**src/rtl/obstacle_spawner_pkg.sv**
```systemverilog
// Shared constants and types for the obstacle spawner: game-state codes,
// screen width, FSM states and the LFSR feedback taps.
package obstacle_spawner_pkg;

  localparam logic [1:0] GS_IDLE  = 2'b00;
  localparam logic [1:0] GS_RUN   = 2'b10;
  localparam logic [1:0] GS_PAUSE = 2'b01;

  localparam int SCREEN_W = 640;

  // Fibonacci taps 16,14,13,11 expressed as a bit mask over state[15:0]
  localparam logic [15:0] LFSR_TAPS = 16'hB400;

  typedef enum logic [1:0] {
    ST_IDLE       = 2'd0,
    ST_WAIT_CLEAR = 2'd1,
    ST_GAP        = 2'd2,
    ST_ARMED      = 2'd3
  } spawn_state_t;

  function automatic logic [15:0] lfsr_next(input logic [15:0] s);
    return {s[14:0], ^(s & LFSR_TAPS)};
  endfunction

endpackage

```
**src/rtl/obstacle_spawner_if.sv**
```systemverilog
// Bus between the game logic / obstacle mover (master) and the spawner (slave).
interface obstacle_spawner_if;
  logic        moveClk;
  logic [1:0]  gameState;
  logic [10:0] obsX;
  logic [7:0]  obsW;
  logic        release_req;
  logic [3:0]  obsSel;
  logic        gapActive;

  modport master (
    output moveClk, gameState, obsX, obsW,
    input  release_req, obsSel, gapActive
  );

  modport slave (
    input  moveClk, gameState, obsX, obsW,
    output release_req, obsSel, gapActive
  );
endinterface

```
**src/rtl/spawn_lfsr.sv**
```systemverilog
// 16-bit Fibonacci LFSR that steps once per enable; loads SEED in reset.
module spawn_lfsr
  import obstacle_spawner_pkg::*;
#(
  parameter logic [15:0] SEED = 16'hACE1
) (
  input  logic        clk,
  input  logic        rst,
  input  logic        enable,
  output logic [15:0] state
);

  always_ff @(posedge clk or negedge rst) begin
    if (!rst) begin
      state <= SEED;
    end else if (enable) begin
      state <= lfsr_next(state);
    end
  end

endmodule

```
**src/rtl/obstacle_spawner.sv**
```systemverilog
// Obstacle spawner: paces obstacle releases with a min+random gap in move ticks.
// Optional macro SPAWN_RANDOM_SEL_EN latches a random sprite select at each arming.
//
// state       | meaning
// ST_IDLE     | game not running, no request
// ST_GAP      | counting down the gap before the next release
// ST_ARMED    | release held until the new obstacle appears on screen
// ST_WAIT_CLEAR | obstacle on screen, waiting for it to leave
module obstacle_spawner
  import obstacle_spawner_pkg::*;
#(
  parameter int          MIN_GAP   = 120,
  parameter int          RAND_BITS = 7,
  parameter logic [15:0] LFSR_SEED = 16'hACE1
) (
  input logic clk,
  input logic rst,
  obstacle_spawner_if.slave bus
);

  localparam int GAP_MAX = MIN_GAP + (2 ** RAND_BITS) - 1;
  localparam int CNT_W   = (GAP_MAX < 1) ? 1 : $clog2(GAP_MAX + 1);

  logic             mv_meta, mv_sync, mv_prev;
  logic             tick;
  logic             on_screen;
  logic [11:0]      obs_right;
  logic [15:0]      lfsr_state;
  logic             unused_lfsr;
  logic [CNT_W-1:0] gap_cnt, gap_nxt, gap_load;
  spawn_state_t     state, state_nxt;

  always_ff @(posedge clk or negedge rst) begin
    if (!rst) begin
      mv_meta <= 1'b0;
      mv_sync <= 1'b0;
      mv_prev <= 1'b0;
    end else begin
      mv_meta <= bus.moveClk;
      mv_sync <= mv_meta;
      mv_prev <= mv_sync;
    end
  end

  assign tick = mv_sync & ~mv_prev;

  // Obstacles partly off the left edge have wrapped X; the right edge tells us.
  assign obs_right = {1'b0, bus.obsX} + {4'b0000, bus.obsW};
  assign on_screen = ({1'b0, bus.obsX} < 12'(SCREEN_W)) ||
                     (bus.obsX[10] && (obs_right >= 12'd2048));

  spawn_lfsr #(.SEED(LFSR_SEED)) u_lfsr (
    .clk    (clk),
    .rst    (rst),
    .enable (tick),
    .state  (lfsr_state)
  );

  assign unused_lfsr = ^lfsr_state;
  assign gap_load    = CNT_W'(MIN_GAP) + CNT_W'(lfsr_state[RAND_BITS-1:0]);

  always_ff @(posedge clk or negedge rst) begin
    if (!rst) begin
      state   <= ST_IDLE;
      gap_cnt <= '0;
    end else begin
      state   <= state_nxt;
      gap_cnt <= gap_nxt;
    end
  end

  always_comb begin
    state_nxt = state;
    gap_nxt   = gap_cnt;
    case (bus.gameState)
      GS_IDLE: begin
        state_nxt = ST_IDLE;
        gap_nxt   = '0;
      end
      GS_RUN: begin
        case (state)
          ST_IDLE: begin
            state_nxt = ST_GAP;
            gap_nxt   = gap_load;
          end
          ST_GAP: begin
            // The tick that brings the count to zero arms, so a load of N spans N ticks.
            if (tick) begin
              if (gap_cnt <= CNT_W'(1)) begin
                state_nxt = ST_ARMED;
                gap_nxt   = '0;
              end else begin
                gap_nxt = gap_cnt - CNT_W'(1);
              end
            end
          end
          ST_ARMED: begin
            if (tick && on_screen) state_nxt = ST_WAIT_CLEAR;
          end
          ST_WAIT_CLEAR: begin
            if (tick && !on_screen) begin
              state_nxt = ST_GAP;
              gap_nxt   = gap_load;
            end
          end
          default: state_nxt = ST_IDLE;
        endcase
      end
      default: ;
    endcase
  end

  assign bus.release_req = (state == ST_ARMED);
  assign bus.gapActive   = (state == ST_GAP);

`ifdef SPAWN_RANDOM_SEL_EN
  logic [3:0] sel_q;

  always_ff @(posedge clk or negedge rst) begin
    if (!rst) begin
      sel_q <= 4'b0000;
    end else if ((state_nxt == ST_ARMED) && (state != ST_ARMED)) begin
      sel_q <= {2'b00, lfsr_state[1:0]};
    end
  end

  assign bus.obsSel = sel_q;
`else
  assign bus.obsSel = 4'b0000;
`endif

endmodule

```
**src/flat_wrapper.sv**
```systemverilog
// flat-port wrapper written by rule: the top's interface ports become plain ports
module obstacle_spawner_flat import obstacle_spawner_pkg::*;
#(
  parameter int          MIN_GAP   = 120,
  parameter int          RAND_BITS = 7,
  parameter logic [15:0] LFSR_SEED = 16'hACE1
)
  (clk, rst, bus_moveClk, bus_gameState, bus_obsX, bus_obsW, bus_release_req, bus_obsSel, bus_gapActive);
  obstacle_spawner_if bus_i ();
  input logic clk;
  input logic rst;
  input wire logic [$bits(bus_i.moveClk)-1:0] bus_moveClk;
  input wire logic [$bits(bus_i.gameState)-1:0] bus_gameState;
  input wire logic [$bits(bus_i.obsX)-1:0] bus_obsX;
  input wire logic [$bits(bus_i.obsW)-1:0] bus_obsW;
  output wire logic [$bits(bus_i.release_req)-1:0] bus_release_req;
  output wire logic [$bits(bus_i.obsSel)-1:0] bus_obsSel;
  output wire logic [$bits(bus_i.gapActive)-1:0] bus_gapActive;
  assign bus_i.moveClk = bus_moveClk;
  assign bus_i.gameState = bus_gameState;
  assign bus_i.obsX = bus_obsX;
  assign bus_i.obsW = bus_obsW;
  assign bus_release_req = bus_i.release_req;
  assign bus_obsSel = bus_i.obsSel;
  assign bus_gapActive = bus_i.gapActive;
  obstacle_spawner #(.MIN_GAP(MIN_GAP), .RAND_BITS(RAND_BITS), .LFSR_SEED(LFSR_SEED)) u_core (.clk(clk), .rst(rst), .bus(bus_i));
endmodule
```
**config.mk**
```make
export PLATFORM = asap7
export DESIGN_NAME = obstacle_spawner_flat
export DESIGN_NICKNAME = d
export VERILOG_FILES = /design/src/rtl/obstacle_spawner_pkg.sv /design/src/rtl/obstacle_spawner_if.sv /design/src/rtl/spawn_lfsr.sv /design/src/rtl/obstacle_spawner.sv /design/src/flat_wrapper.sv
export SDC_FILE = /design/constraint.sdc
export NUM_CORES = 1
export LEC_CHECK = 0
export BUFFER_PORTS_ARGS = -buffer_cell BUFx2_ASAP7_75t_R
export CAP_MARGIN = 20
export CORE_ASPECT_RATIO = 1.25
export CORE_MARGIN = 1.2
export CORE_UTILIZATION = 57
export CORNER = WC
export CTS_CLUSTER_SIZE = 10
export DETAILED_ROUTE_END_ITERATION = 10
export PLACE_DENSITY = 0.81
export SYNTH_ARGS = -nofsm -noshare
export SYNTH_HDL_FRONTEND = slang
export SYNTH_SLANG_ARGS = --single-unit
```
**constraint.sdc**
```tcl
# times in ps, capacitances in fF
create_clock -name clk -period 510 [get_ports clk]
set_input_delay 0 -clock clk [delete_from_list [all_inputs] [get_ports clk]]
set_output_delay 0 -clock clk [all_outputs]
set_load 0.5 [all_outputs]
```
# Yosys cells after proc, flatten, opt, wreduce, memory -nomap -nowiden

Index checks and enable logic that the tools add are counted.

$add $sub $neg: 3
Magnitude comparators: 3
Equal/unequal tests: 9
Muxes and demuxes: 11
Bitwise logic cells: 2
Reductions and logical operators: 11

Operators by type and width:

| kind                                                         | count |
|---|---|
| two-way mux 8 bit                                            | 3 |
| one-hot mux 8 bit (3 select lines)                           | 1 |
| one-hot mux 8 bit (2 select lines)                           | 1 |
| XOR reduction 16 bit                                         | 1 |
| adder 11 x 8 -> 12 bit                                       | 1 |
| greater-or-equal comparator 12 bit, second input constant    | 1 |
| inequality test 3 x 2 -> 1 bit, second input constant        | 4 |
| less-than comparator 11 x 10 -> 1 bit, second input constant | 1 |
| adder 7 x 7 -> 8 bit, first input constant                   | 1 |
| <= comparator 8 x 1 -> 1 bit, second input constant          | 1 |
| two-way mux 2 bit                                            | 4 |
| one-hot mux 2 bit (4 select lines)                           | 1 |
| subtractor 8 x 1 -> 8 bit, second input constant             | 1 |
| equality test 2 bit, second input constant                   | 3 |
| AND reduction 5 bit                                          | 1 |
| logical NOT 2 bit                                            | 2 |
| inequality test 4 x 3 -> 1 bit, second input constant        | 1 |
| one-hot mux 2 bit (2 select lines)                           | 1 |
| AND reduction 4 bit                                          | 1 |
| logical AND 1 bit                                            | 3 |
| equality test 2 x 1 -> 1 bit, second input constant          | 1 |
| nonzero test 2 bit                                           | 1 |
| bitwise AND 1 bit                                            | 1 |
| logical NOT 1 bit                                            | 1 |
| other kinds (2)                                              | 2 |

Flip-flop bits (word level): 29
Bits of input ports: 24
Output and inout bits: 6
Logic and storage cells: 45

# Longest topological paths before layout

Gate-level depths: netlist of run 1.

Depth in word-level cells: 9
Mapped depth: 9
Gate-level depth less buffers: 8

# Hierarchy

A second synthesis of run 1 with hierarchy kept.

Cell total of the unflattened synthesis: 192
Area, all modules: 26.754 µm²

Modules (own cells, without submodules):

| module           | instances | cells each | area an instance (µm²) | sequential area each (µm²) |
|---|---|---|---|---|
| obstacle_spawner | 1         | 120        | 16.096                 | 4.928 |
| spawn_lfsr       | 1         | 72         | 10.658                 | 6.065 |

# Worst setup path after synthesis of run 1

No wires, ideal clock.

Path type: register -> register
Start point: register u_core.state[1]
End point: register u_core.gap_cnt[0]
Library setup time: 34.1 ps
Arrival: 434.0 ps
Data required time: 475.9 ps
Slack: 41.9 ps
Stages on the path, launching flop included: 10
Buffers on the path: 1
Period minus slack after synthesis: 468.1 ps
Cells stage by stage: DFFASRHQNx1 -> INVx2 -> NAND2x2 -> INVx4 -> AND2x2 -> AO221x1 -> AO221x1 -> BUFx3 -> NAND2x1 -> OA21x2

Word-level cells in the longest chain between the ends: 3
Elaborated cells on any way between the ends: 9
Classes of those cells: eq/ne: 5; mux: 2; reduce/logical: 2

RTL lines:

| what                                                                      | line                   | text |
|---|---|---|
| start: declaration                                                        | obstacle_spawner.sv:31 | `spawn_state_t state, state_nxt;` |
| start signal: assignment                                                  | obstacle_spawner.sv:67 | `state <= state_nxt;` |
| equality test 2 bit *                                                     | -                      |  |
| named net bus_gapActive                                                   | flat_wrapper.sv:18     | `output wire logic [$bits(bus_i.gapActive)-1:0] bus_gapActive;` |
| one-hot mux 8 bit (3 select lines), or another cell as far along          | obstacle_spawner.sv:81 | `case (state)` |
| one-hot mux 8 bit (2 select lines) or AND reduction 4 bit (tied branches) | -                      |  |
| end signal: assignment                                                    | obstacle_spawner.sv:68 | `gap_cnt <= gap_nxt;` |
| end: declaration                                                          | obstacle_spawner.sv:30 | `logic [CNT_W-1:0] gap_cnt, gap_nxt, gap_load;` |

Mark *: on every way through the listed nets, which the timed path passes. The rest lies on a longest branch.
A chain may end at the register's enable or synchronous reset.

# Worst setup path in the final report of run 1

Start point: register u_core.gap_cnt[3]
End point: register u_core.state[1]

Word-level cells in the longest chain between the ends: 3

RTL lines:

| what                                            | line                   | text |
|---|---|---|
| <= comparator 8 x 1 -> 1 bit                    | obstacle_spawner.sv:89 | `if (gap_cnt <= CNT_W'(1)) begin` |
| inequality test 3 x 2 -> 1 bit (no source line) | -                      |  |
| AND reduction 5 bit (no source line)            | -                      |  |

No other way between the ends.

==> flow_summary.ini, run 1 <==
[yosys]
synth_seq_area_share_pct = 42.1
synth_seq_cells = 29
yosys.area.top_type_share_pct = 42.1
ys.flop_type = DFFASRHQNx1
synth_area_um2 = 26.1
synth-compound-area-share_pct = 25.6
synth_simple_gate_area_share_pct = 17.4
synth_xor_area_share_pct = 7.37
syn_inst = 182
avgSynthCellArea_um2 = 0.143
synthAdderAreaFrac_pct = 0.503
yosys.area.top_type = DFFASRHQNx1
ys.warnings.count = 1
synthArstFlopShare_pct = 100
synth_comb_area_leader = compound AO/OA/AOI/OAI gates
yosysUniqueCellTypes = 27
synth_area_leaders = DFFASRHQNx1 (42%), AND3x1 (8.0%), AOI21x1 (7.6%)

[placed_design]
gp_congestion = 0.492
placed_cell_area_um2 = 30.3
numPortBuffers = 25
hpwlAfterDp_um = 340
preCtsSetupSlack_ps = 27.6

[setup_path]
end_kind = register
cp_top_family = simple AND/OR/NAND/NOR gates
path_max_fanout = 8
path_buf_inv = 0
worst_path_largest_cell_delay_ps = 121
crit_arrival_ps = 537
cp-start-kind = register
critPathKind = register to register
crit_path_top_delay_cell = DFFASRHQNx1
crit_required_ps = 580
crit_chain = AND3x1, NAND3x1, AND3x1, NOR2x1, AO21x1, AND2x2, AO21x1

[layout]
final_common_cell = BUFx2
fillers = 246
syn_to_final_growth_pct = 22.4
final_area_um2 = 32.0
fin_nets = 273
antenna_cells = 0
drive_above_1_share_pct = 37.2
final_cell_mix = BUFx2 (47), DFFASRHQNx1 (29), TIEHIx1 (29)

[detailed_routing]
drt_wl_total_um = 468
drc = 0
dr.pass1.iters = 4
vias = 1918
via_per_inst = 6.31
first_iter_violations = 52
ant_nets = 0
wl_per_cell_um = 1.54

[clocking]
cts_root_buffer = BUFx2
numCtsBuffers = 5
h-tree-depth = 2
cts_tree = built
clkTransAtPathRegs_ps = 46
clk_latency_ps = 77
clock-sinks = 29
post-cts-setup-buffer-count = 0
clk_path_buf_depth = 2

[timing]
whs_ps = 14.2
rsz0062_at_grt = no
maxSlewHeadroom_pct = 55.5
worst_slack_ps = 43.5
setup_violations = 0
worstMarginPinSlew_ps = 142
clock-skew-final_ps = 8.54
fin_crit_sh_pct = 91.5
finalSetupTns_ps = 0
max_freq_ghz = 2.14
post-route-min-period_ps = 467
maxSlewViolCount = 0
hold_violations = 0

[floorplan]
core_area_um2 = 43.7
die_area_um2 = 84.2
start_util_pct = 59.8
num_io_pins = 30
die_x_um = 8.45
rows = 27
die_h_um = 9.97

[global_route]
grt_pass1_wl_um = 791
grt_overflow = 0
grt_pass1_vias = 1900
grt.total_usage_pct = 7.41
grt_max_degree = 22

[pwr]
p_leak_uw = 0.285
power_uw = 173
p_per_area_nw_per_um2 = 5420
ir_drop_mv = 1.13

[flow_run]
maxCapViolCount = 0

[hold_path]
hold_path_class = primary input to register

[outcome]
status = completed
[tightest hold or removal path, delay by kind of cell]
family / cells / cell delay [ps]
AOI/OAI and AO/OA: 3 / 98
buffers and inverters: 1 / 21
[Yosys cell counts (2+ instances only)]
master,count
AND4x1,2
OA211x2,4
DFFASRHQNx1,29
XNOR2x2,6
AO221x1,4
AOI21x1,17
AO32x1,9
AO21x1,9
OAI21x1,3
NAND2x1,10
AND3x1,24
OA21x2,12
INVx1,14
XOR2x2,6
BUFx3,4
BUFx2,9
AND2x2,9
NOR2x1,2
[path summary, 6_finish.rpt]
check / from / end / slack, ps / cells after the start
max: u_core.gap_cnt[3]$_DFFE_PN0P_ / u_core.state[1]$_DFFE_PN0P_ / 43 / 7
min: bus_gameState[0] / u_core.gap_cnt[4]$_DFFE_PN0P_ / 14 / 4
max reg2reg: u_core.gap_cnt[3]$_DFFE_PN0P_ / u_core.state[1]$_DFFE_PN0P_ / 43 / 7
min reg2reg: u_core.mv_meta$_DFF_PN0_ / u_core.mv_sync$_DFF_PN0_ / 69 / 1
max in group asynchronous: rst / u_core.u_lfsr.state[14]$_DFFE_PN0P_ / 434 / 5
min in group asynchronous: rst / u_core.u_lfsr.state[6]$_DFFE_PN1P_ / 19 / 5
[per-layer routing]
layer	track usage [%]	share of wire [%]	wire, um
M4	3.18	9.8	46
M3	16.0	54	252
M5	3.14	5.1	24
M2	13.8	31	145
M6	0	0	0
M7	0	0	0
[cells by family (layout without fill, tap and decap cells)]
kind of cell / Yosys count / after routing
flops: 29 / 29
buf+inv: 29 / 66
simple gates: 50 / 50
other cells: 2 / 33
xor+xnor: 12 / 12
fa+ha+maj: 1 / 1
compound gates: 59 / 59
[power by group]
part | total (uW) | switching, uW | internal (uW)
logic | 58.9 | 25.8 | 32.8
registers | 74.1 | 11.3 | 62.7
clock network | 40.5 | 19.0 | 21.4
total | 173 | 56.2 | 117
[stage by stage]
step                instances  utilization [%]
CTS                       304             73.1
finish                    304             73.2
detailed placement        285             69.3
global placement          285             69.3
floorplan                 213                -
global route              304             73.2
[layout make-up]
class | count | area, um^2 | area share [%]
Sequential cell | 29 | 11.0 | 34.4
Tie cell | 33 | 1.44 | 4.51
Clock inverter | 1 | 0.0875 | 0.274
Multi-Input combinational cell | 122 | 13.3 | 41.5
Tap cell | 54 | 1.57 | 4.92
Inverter | 16 | 0.758 | 2.37
Timing Repair Buffer | 42 | 3.06 | 9.58
Clock buffer | 7 | 0.773 | 2.42
[registers in the layout, summed over array words and instances (netlist names)]
register / flops
u_core.state: 2
u_core.mv_prev: 1
u_core.mv_meta: 1
u_core.u_lfsr.state: 16
u_core.gap_cnt: 8
u_core.mv_sync: 1
[what timing repair did]
item | 4_1_cts | 5_1_grt
gates resized for setup | 0 | 1
hold buffers | 11 | 0
hold endpoints to repair | 31 | 0
endpoints found under the setup margin | 0 | 1
Note: power is estimated with default switching activity, not from simulation.
==> inputs of run 2 (changes only) <==
- ABC_AREA: default -> 1
- CAP_MARGIN: 20 -> 10
- CORE_UTILIZATION: 57 -> 59
- PLACE_DENSITY: 0.81 -> default
- PLACE_DENSITY_LB_ADDON: default -> 0.25
==> flow_summary.ini, run 2 <==
[outcome]
status = completed

[placed_design]
placed_cell_area_um2 = 37.9
preCtsSetupSlack_ps = 68.7
numPortBuffers = 25
dp.cells = 352
gp_congestion = 0.551
hpwlAfterDp_um = 420

[setup_path]
critPathKind = register to register
cp-start-kind = register
crit_path_top_delay_cell = DFFASRHQNx1
crit_chain = NOR2x2, INVx5, OR3x1, AND2x2, INVx8, OAI21x1, NAND2x2
crit_arrival_ps = 492
worst_path_largest_cell_delay_ps = 126
cp_top_family = simple AND/OR/NAND/NOR gates
end_kind = register
path_max_fanout = 9
path_buf_inv = 2
crit_required_ps = 554

[timing]
clock-skew-final_ps = 6.96
worst_slack_ps = 62.1
finalSetupTns_ps = 0
maxSlewHeadroom_pct = 36.0
rsz0062_at_grt = no
setup_violations = 0
max_freq_ghz = 2.23
hold_violations = 0
worstMarginPinSlew_ps = 205
post-route-min-period_ps = 448
fin_crit_sh_pct = 87.8
maxSlewViolCount = 0

[detailed_routing]
vias = 2149
dr.pass1.iters = 2
wl_per_cell_um = 1.39
first_iter_violations = 8
ant_nets = 0
drt_wl_total_um = 515
drc = 0
via_per_inst = 5.81

[floorplan]
die_x_um = 9.15
num_io_pins = 30
core_area_um2 = 54.2
die_area_um2 = 99.2
start_util_pct = 62.0
die_h_um = 10.8
rows = 30

[layout]
largest_register_ff_count = 16
largest_registers = u_core.u_lfsr.state: 16 flops, u_core.gap_cnt: 8 flops, u_core.state: 2 flops
syn_to_final_growth_pct = 17.0
drive_above_1_share_pct = 30.3
instances_no_fill = 370
final_area_um2 = 39.4
antenna_cells = 0
fin_nets = 334
largest_register = u_core.u_lfsr.state
final_common_cell = BUFx2
final_cell_mix = BUFx2 (44), OAI21x1 (41), DFFASRHQNx1 (29), TIEHIx1 (29), INVx1 (21)

[global_route]
grt_max_degree = 22
grt_pass1_wl_um = 910
grt_pass1_vias = 2175
grt_overflow = 0
grt.total_usage_pct = 6.85

[yosys]
ys.warnings.count = 1
synth_area_um2 = 33.6
yosysUniqueCellTypes = 31
synth_commonest_cells = OAI21x1 (41), DFFASRHQNx1 (29), INVx1 (21)
yosys.area.top_type = DFFASRHQNx1
ys.flop_type = DFFASRHQNx1
synth.most_common_cell = OAI21x1
syn_inst = 242
avgSynthCellArea_um2 = 0.139
synth_area_leaders = DFFASRHQNx1 (33%), OAI21x1 (14%), NAND3x1 (6.7%)
synth_seq_area_share_pct = 32.7
yosys.area.top_type_share_pct = 32.7
synthArstFlopShare_pct = 100
synth_seq_cells = 29

[clocking]
numCtsBuffers = 5
cts_resized = 0
clkTransAtPathRegs_ps = 43
h-tree-depth = 2
clock-sinks = 29
clk_latency_ps = 73
clk_path_buf_depth = 2
cts_root_buffer = BUFx2
post-cts-setup-buffer-count = 0
cts_tree = built

[pwr]
power_uw = 106
p_per_area_nw_per_um2 = 2690
p_leak_uw = 0.403
ir_drop_mv = 0.873

[hold_path]
hold_path_class = primary input to register

[flow_run]
maxCapViolCount = 0
[run 2: power by group]
| part | internal (uW) | switching (uW) | total, uW | leakage (uW) |
|---|---|---|---|---|
| Sequential | 33.4 | 1.64 | 35.1 | 0.0556 |
| Clock | 14.9 | 17.7 | 32.6 | 0.0100 |
| Combinational | 15.1 | 22.6 | 38.0 | 0.337 |
[run 2: logic make-up (layout without fill, tap and decap cells)]
| kind of cell | count (synthesis) | count (layout) | synth area share (%) |
|---|---|---|---|
| flip-flops | 29 | 29 | 32.7 |
| buffers and inverters | 37 | 74 | 7.03 |
| other | 2 | 33 | 0.260 |
| XOR/XNOR | 17 | 17 | 8.24 |
| AO/OA/AOI/OAI | 73 | 73 | 24.0 |
| AND/OR/NAND/NOR | 84 | 84 | 27.8 |
[run 2: repair_timing]
| action | in CTS | in global routing |
|---|---|---|
| setup endpoints to repair | 0 | 0 |
| hold buffers | 11 | 0 |
| endpoints found under the hold margin | 31 | 0 |
[run 2: per-layer routing]
| metal | vias up | routed length [um] | track usage, % |
|---|---|---|---|
| M1 | 887 | - | - |
| M3 | 74 | 293 | 15.8 |
| M6 | 0 | 0 | 0 |
| M2 | 1162 | 161 | 12.3 |
| M4 | 26 | 37 | 2.32 |
| M5 | 0 | 24 | 2.56 |
| M7 | - | 0 | 0 |
[run 2: final cells by class]
type / instances / area [um^2]
tie: 33 / 1.44
clock inverter: 1 / 0.0729
fill: 298 / 14.9
inverter: 28 / 1.50
tap: 60 / 1.75
clock buffer: 6 / 0.569
multi-input combinational: 174 / 20.2
sequential: 29 / 11.0
timing repair buffer: 39 / 2.84
[run 2: path summary, 6_finish.rpt]
kind | cells past startpoint | slack, ps | to | startpoint
max | 7 | 62 | u_core.gap_cnt[5]$_DFFE_PN0P_ | u_core.state[1]$_DFFE_PN0P_
min | 4 | 5 | u_core.gap_cnt[2]$_DFFE_PN0P_ | bus_gameState[0]
max reg2reg | 7 | 62 | u_core.gap_cnt[5]$_DFFE_PN0P_ | u_core.state[1]$_DFFE_PN0P_
min reg2reg | 1 | 64 | u_core.mv_sync$_DFF_PN0_ | u_core.mv_meta$_DFF_PN0_
max in group asynchronous | 5 | 430 | u_core.state[1]$_DFFE_PN0P_ | rst
min in group asynchronous | 5 | 21 | u_core.u_lfsr.state[10]$_DFFE_PN1P_ | rst
[run 2: through the flow]
stage	hold WS [ps]	utilization [%]
after floorplan	-42.8	-
after global placement	6.82	69.9
after global routing	6.95	72.6
final	4.96	72.6
after detailed placement	6.91	69.9
after CTS	5.66	72.6
[run 2: worst reg2reg max path: cells and delay by family (launching register included)]
family | cells | stage delay, ps
AO/OA/AOI/OAI | 1 | 27
buffers and inverters | 2 | 61
flip-flops | 1 | 126
AND/OR/NAND/NOR | 4 | 208
==> inputs of run 3 (changes only) <==
- HOLD_SLACK_MARGIN: default -> 12.0
==> flow_summary.ini, run 3 (same netlist as run 2, synthesis figures left out) <==
[layout]
syn_to_final_growth_pct = 17.9
final_core_util_pct = 73.1
largest_register_ff_count = 16
final_cell_mix = BUFx2 (48), OAI21x1 (41), DFFASRHQNx1 (29), TIEHIx1 (29), INVx1 (21)
instances_no_fill = 374
fin_nets = 338
drive_above_1_share_pct = 31.2
largest_register = u_core.u_lfsr.state
antenna_cells = 0
final_common_cell = BUFx2
largest_registers = u_core.u_lfsr.state: 16 flops, u_core.gap_cnt: 8 flops, u_core.state: 2 flops

[flow_run]
maxCapViolCount = 0

[pwr]
ir_drop_mv = 0.873
power_uw = 106
p_per_area_nw_per_um2 = 2670
p_leak_uw = 0.407

[global_route]
grt_overflow = 0
grt_max_degree = 29
grt_pass1_wl_um = 910
grt_pass1_vias = 2177
grt.total_usage_pct = 6.83

[clocking]
clkTransAtPathRegs_ps = 43
cts_root_buffer = BUFx2
clock-sinks = 29
numCtsBuffers = 5
post-cts-setup-buffer-count = 0
cts_tree = built
h-tree-depth = 2
clk_path_buf_depth = 2
clk_latency_ps = 73

[detailed_routing]
drc = 0
m4_wirelength_um = 37
dr.pass1.iters = 2
drt_wl_total_um = 513
ant_nets = 0
wl_m3_um = 292
vias = 2173
via_per_inst = 5.81
wl_per_cell_um = 1.37
m2_length_um = 158
first_iter_violations = 12

[floorplan]
num_io_pins = 30
die_area_um2 = 99.2
start_util_pct = 62.0
rows = 30
die_x_um = 9.15
core_area_um2 = 54.2
die_h_um = 10.8

[placed_design]
preCtsSetupSlack_ps = 68.7
dp.cells = 352
gp_congestion = 0.551
hpwlAfterDp_um = 420
numPortBuffers = 25

[setup_path]
crit_required_ps = 560
setup.worst_path.end = u_core.state[0]$_DFFE_PN0P_
crit_chain = INVx3, NOR2x2, INVx5, AOI21x1, NAND2x2, NAND2x2, AOI21x1, NAND3x1, BUFx2, NAND2x2
cp_top_family = simple AND/OR/NAND/NOR gates
cp.depth = 10
worstReg2RegEnd = u_core.state[0]$_DFFE_PN0P_
cp-start-kind = register
critPathKind = register to register
path_max_fanout = 7
path_buf_inv = 3
worst_path_largest_cell_delay_ps = 115
r2r_start = u_core.state[0]$_DFFE_PN0P_
crit_top_cell = NAND2x2
end_kind = register
reg2reg_setup_slack_ps = 54
crit_arrival_ps = 506
crit_path_top_delay_cell = DFFASRHQNx1
crit_start = u_core.state[0]$_DFFE_PN0P_
r2r_cells = 10

[outcome]
status = completed

[timing]
fin_crit_sh_pct = 89.5
maxSlewHeadroom_pct = 35.8
worstMarginPinSlew_ps = 205
maxSlewViolCount = 0
rsz0062_at_grt = no
clock-skew-final_ps = 7.00
setup_violations = 0
worst_slack_ps = 53.6
finalSetupTns_ps = 0
post-route-min-period_ps = 456
hold_violations = 0
max_freq_ghz = 2.19

[hold_path]
hold_path_class = primary input to async pin
==> run 3: layout make-up <==
| type | instances | area (um^2) |
|---|---|---|
| clock buffer | 6 | 0.569 |
| sequential | 29 | 11.0 |
| tap | 60 | 1.75 |
| timing repair buffer | 43 | 3.13 |
| clock inverter | 1 | 0.0729 |
| fill | 295 | 14.6 |
| multi-input combinational | 174 | 20.2 |
| inverter | 28 | 1.50 |
| tie | 33 | 1.44 |
==> run 3: per-layer routing <==
layer  GRT usage [%]  part of all wire (%)
M7                 0                     0
M6                 0                     0
M5              2.56                   4.7
M4              2.32                   7.2
M3              15.9                    57
M2              12.1                    31
==> run 3: worst reg2reg max path, delay by kind of cell (launching register included) <==
| kind | cells | stage delay [ps] |
|---|---|---|
| and+or+nand+nor | 5 | 144 |
| DFF | 1 | 115 |
| buffers and inverters | 3 | 101 |
| AOI/OAI and AO/OA | 2 | 74 |
==> run 3: report_power, final <==
group / switching, uW / internal [uW]
clock network: 17.7 / 14.9
registers: 1.64 / 33.4
logic: 22.6 / 15.4
total: 41.9 / 63.6
==> run 3: through the flow <==
stage               hold slack, ps  area [um^2]
CTS                           15.2         39.6
detailed placement            6.91         37.9
global route                  17.5         39.6
global placement              6.82         37.9
floorplan                    -42.8         35.0
finish                        19.6         39.6
==> run 3: repair_timing <==
| action | CTS | global route |
|---|---|---|
| resized for setup | 0 | 0 |
| endpoints found under the hold margin | 40 | 0 |
| endpoints found under the setup margin | 0 | 0 |
| hold buffers | 15 | 0 |
==> run 3: worst min-delay path by stage <==
| stage | startpoint | to | slack [ps] |
|---|---|---|---|
| after global placement | bus_moveClk | u_core.mv_meta$_DFF_PN0_ | 7 |
| after floorplan | rst | u_core.u_lfsr.state[0]$_DFFE_PN1P_ | -43 |
| after global routing | rst | u_core.u_lfsr.state[0]$_DFFE_PN1P_ | 18 |
| final | rst | u_core.u_lfsr.state[0]$_DFFE_PN1P_ | 20 |
| after detailed placement | bus_moveClk | u_core.mv_meta$_DFF_PN0_ | 7 |
| after CTS | rst | u_core.u_lfsr.state[0]$_DFFE_PN1P_ | 15 |
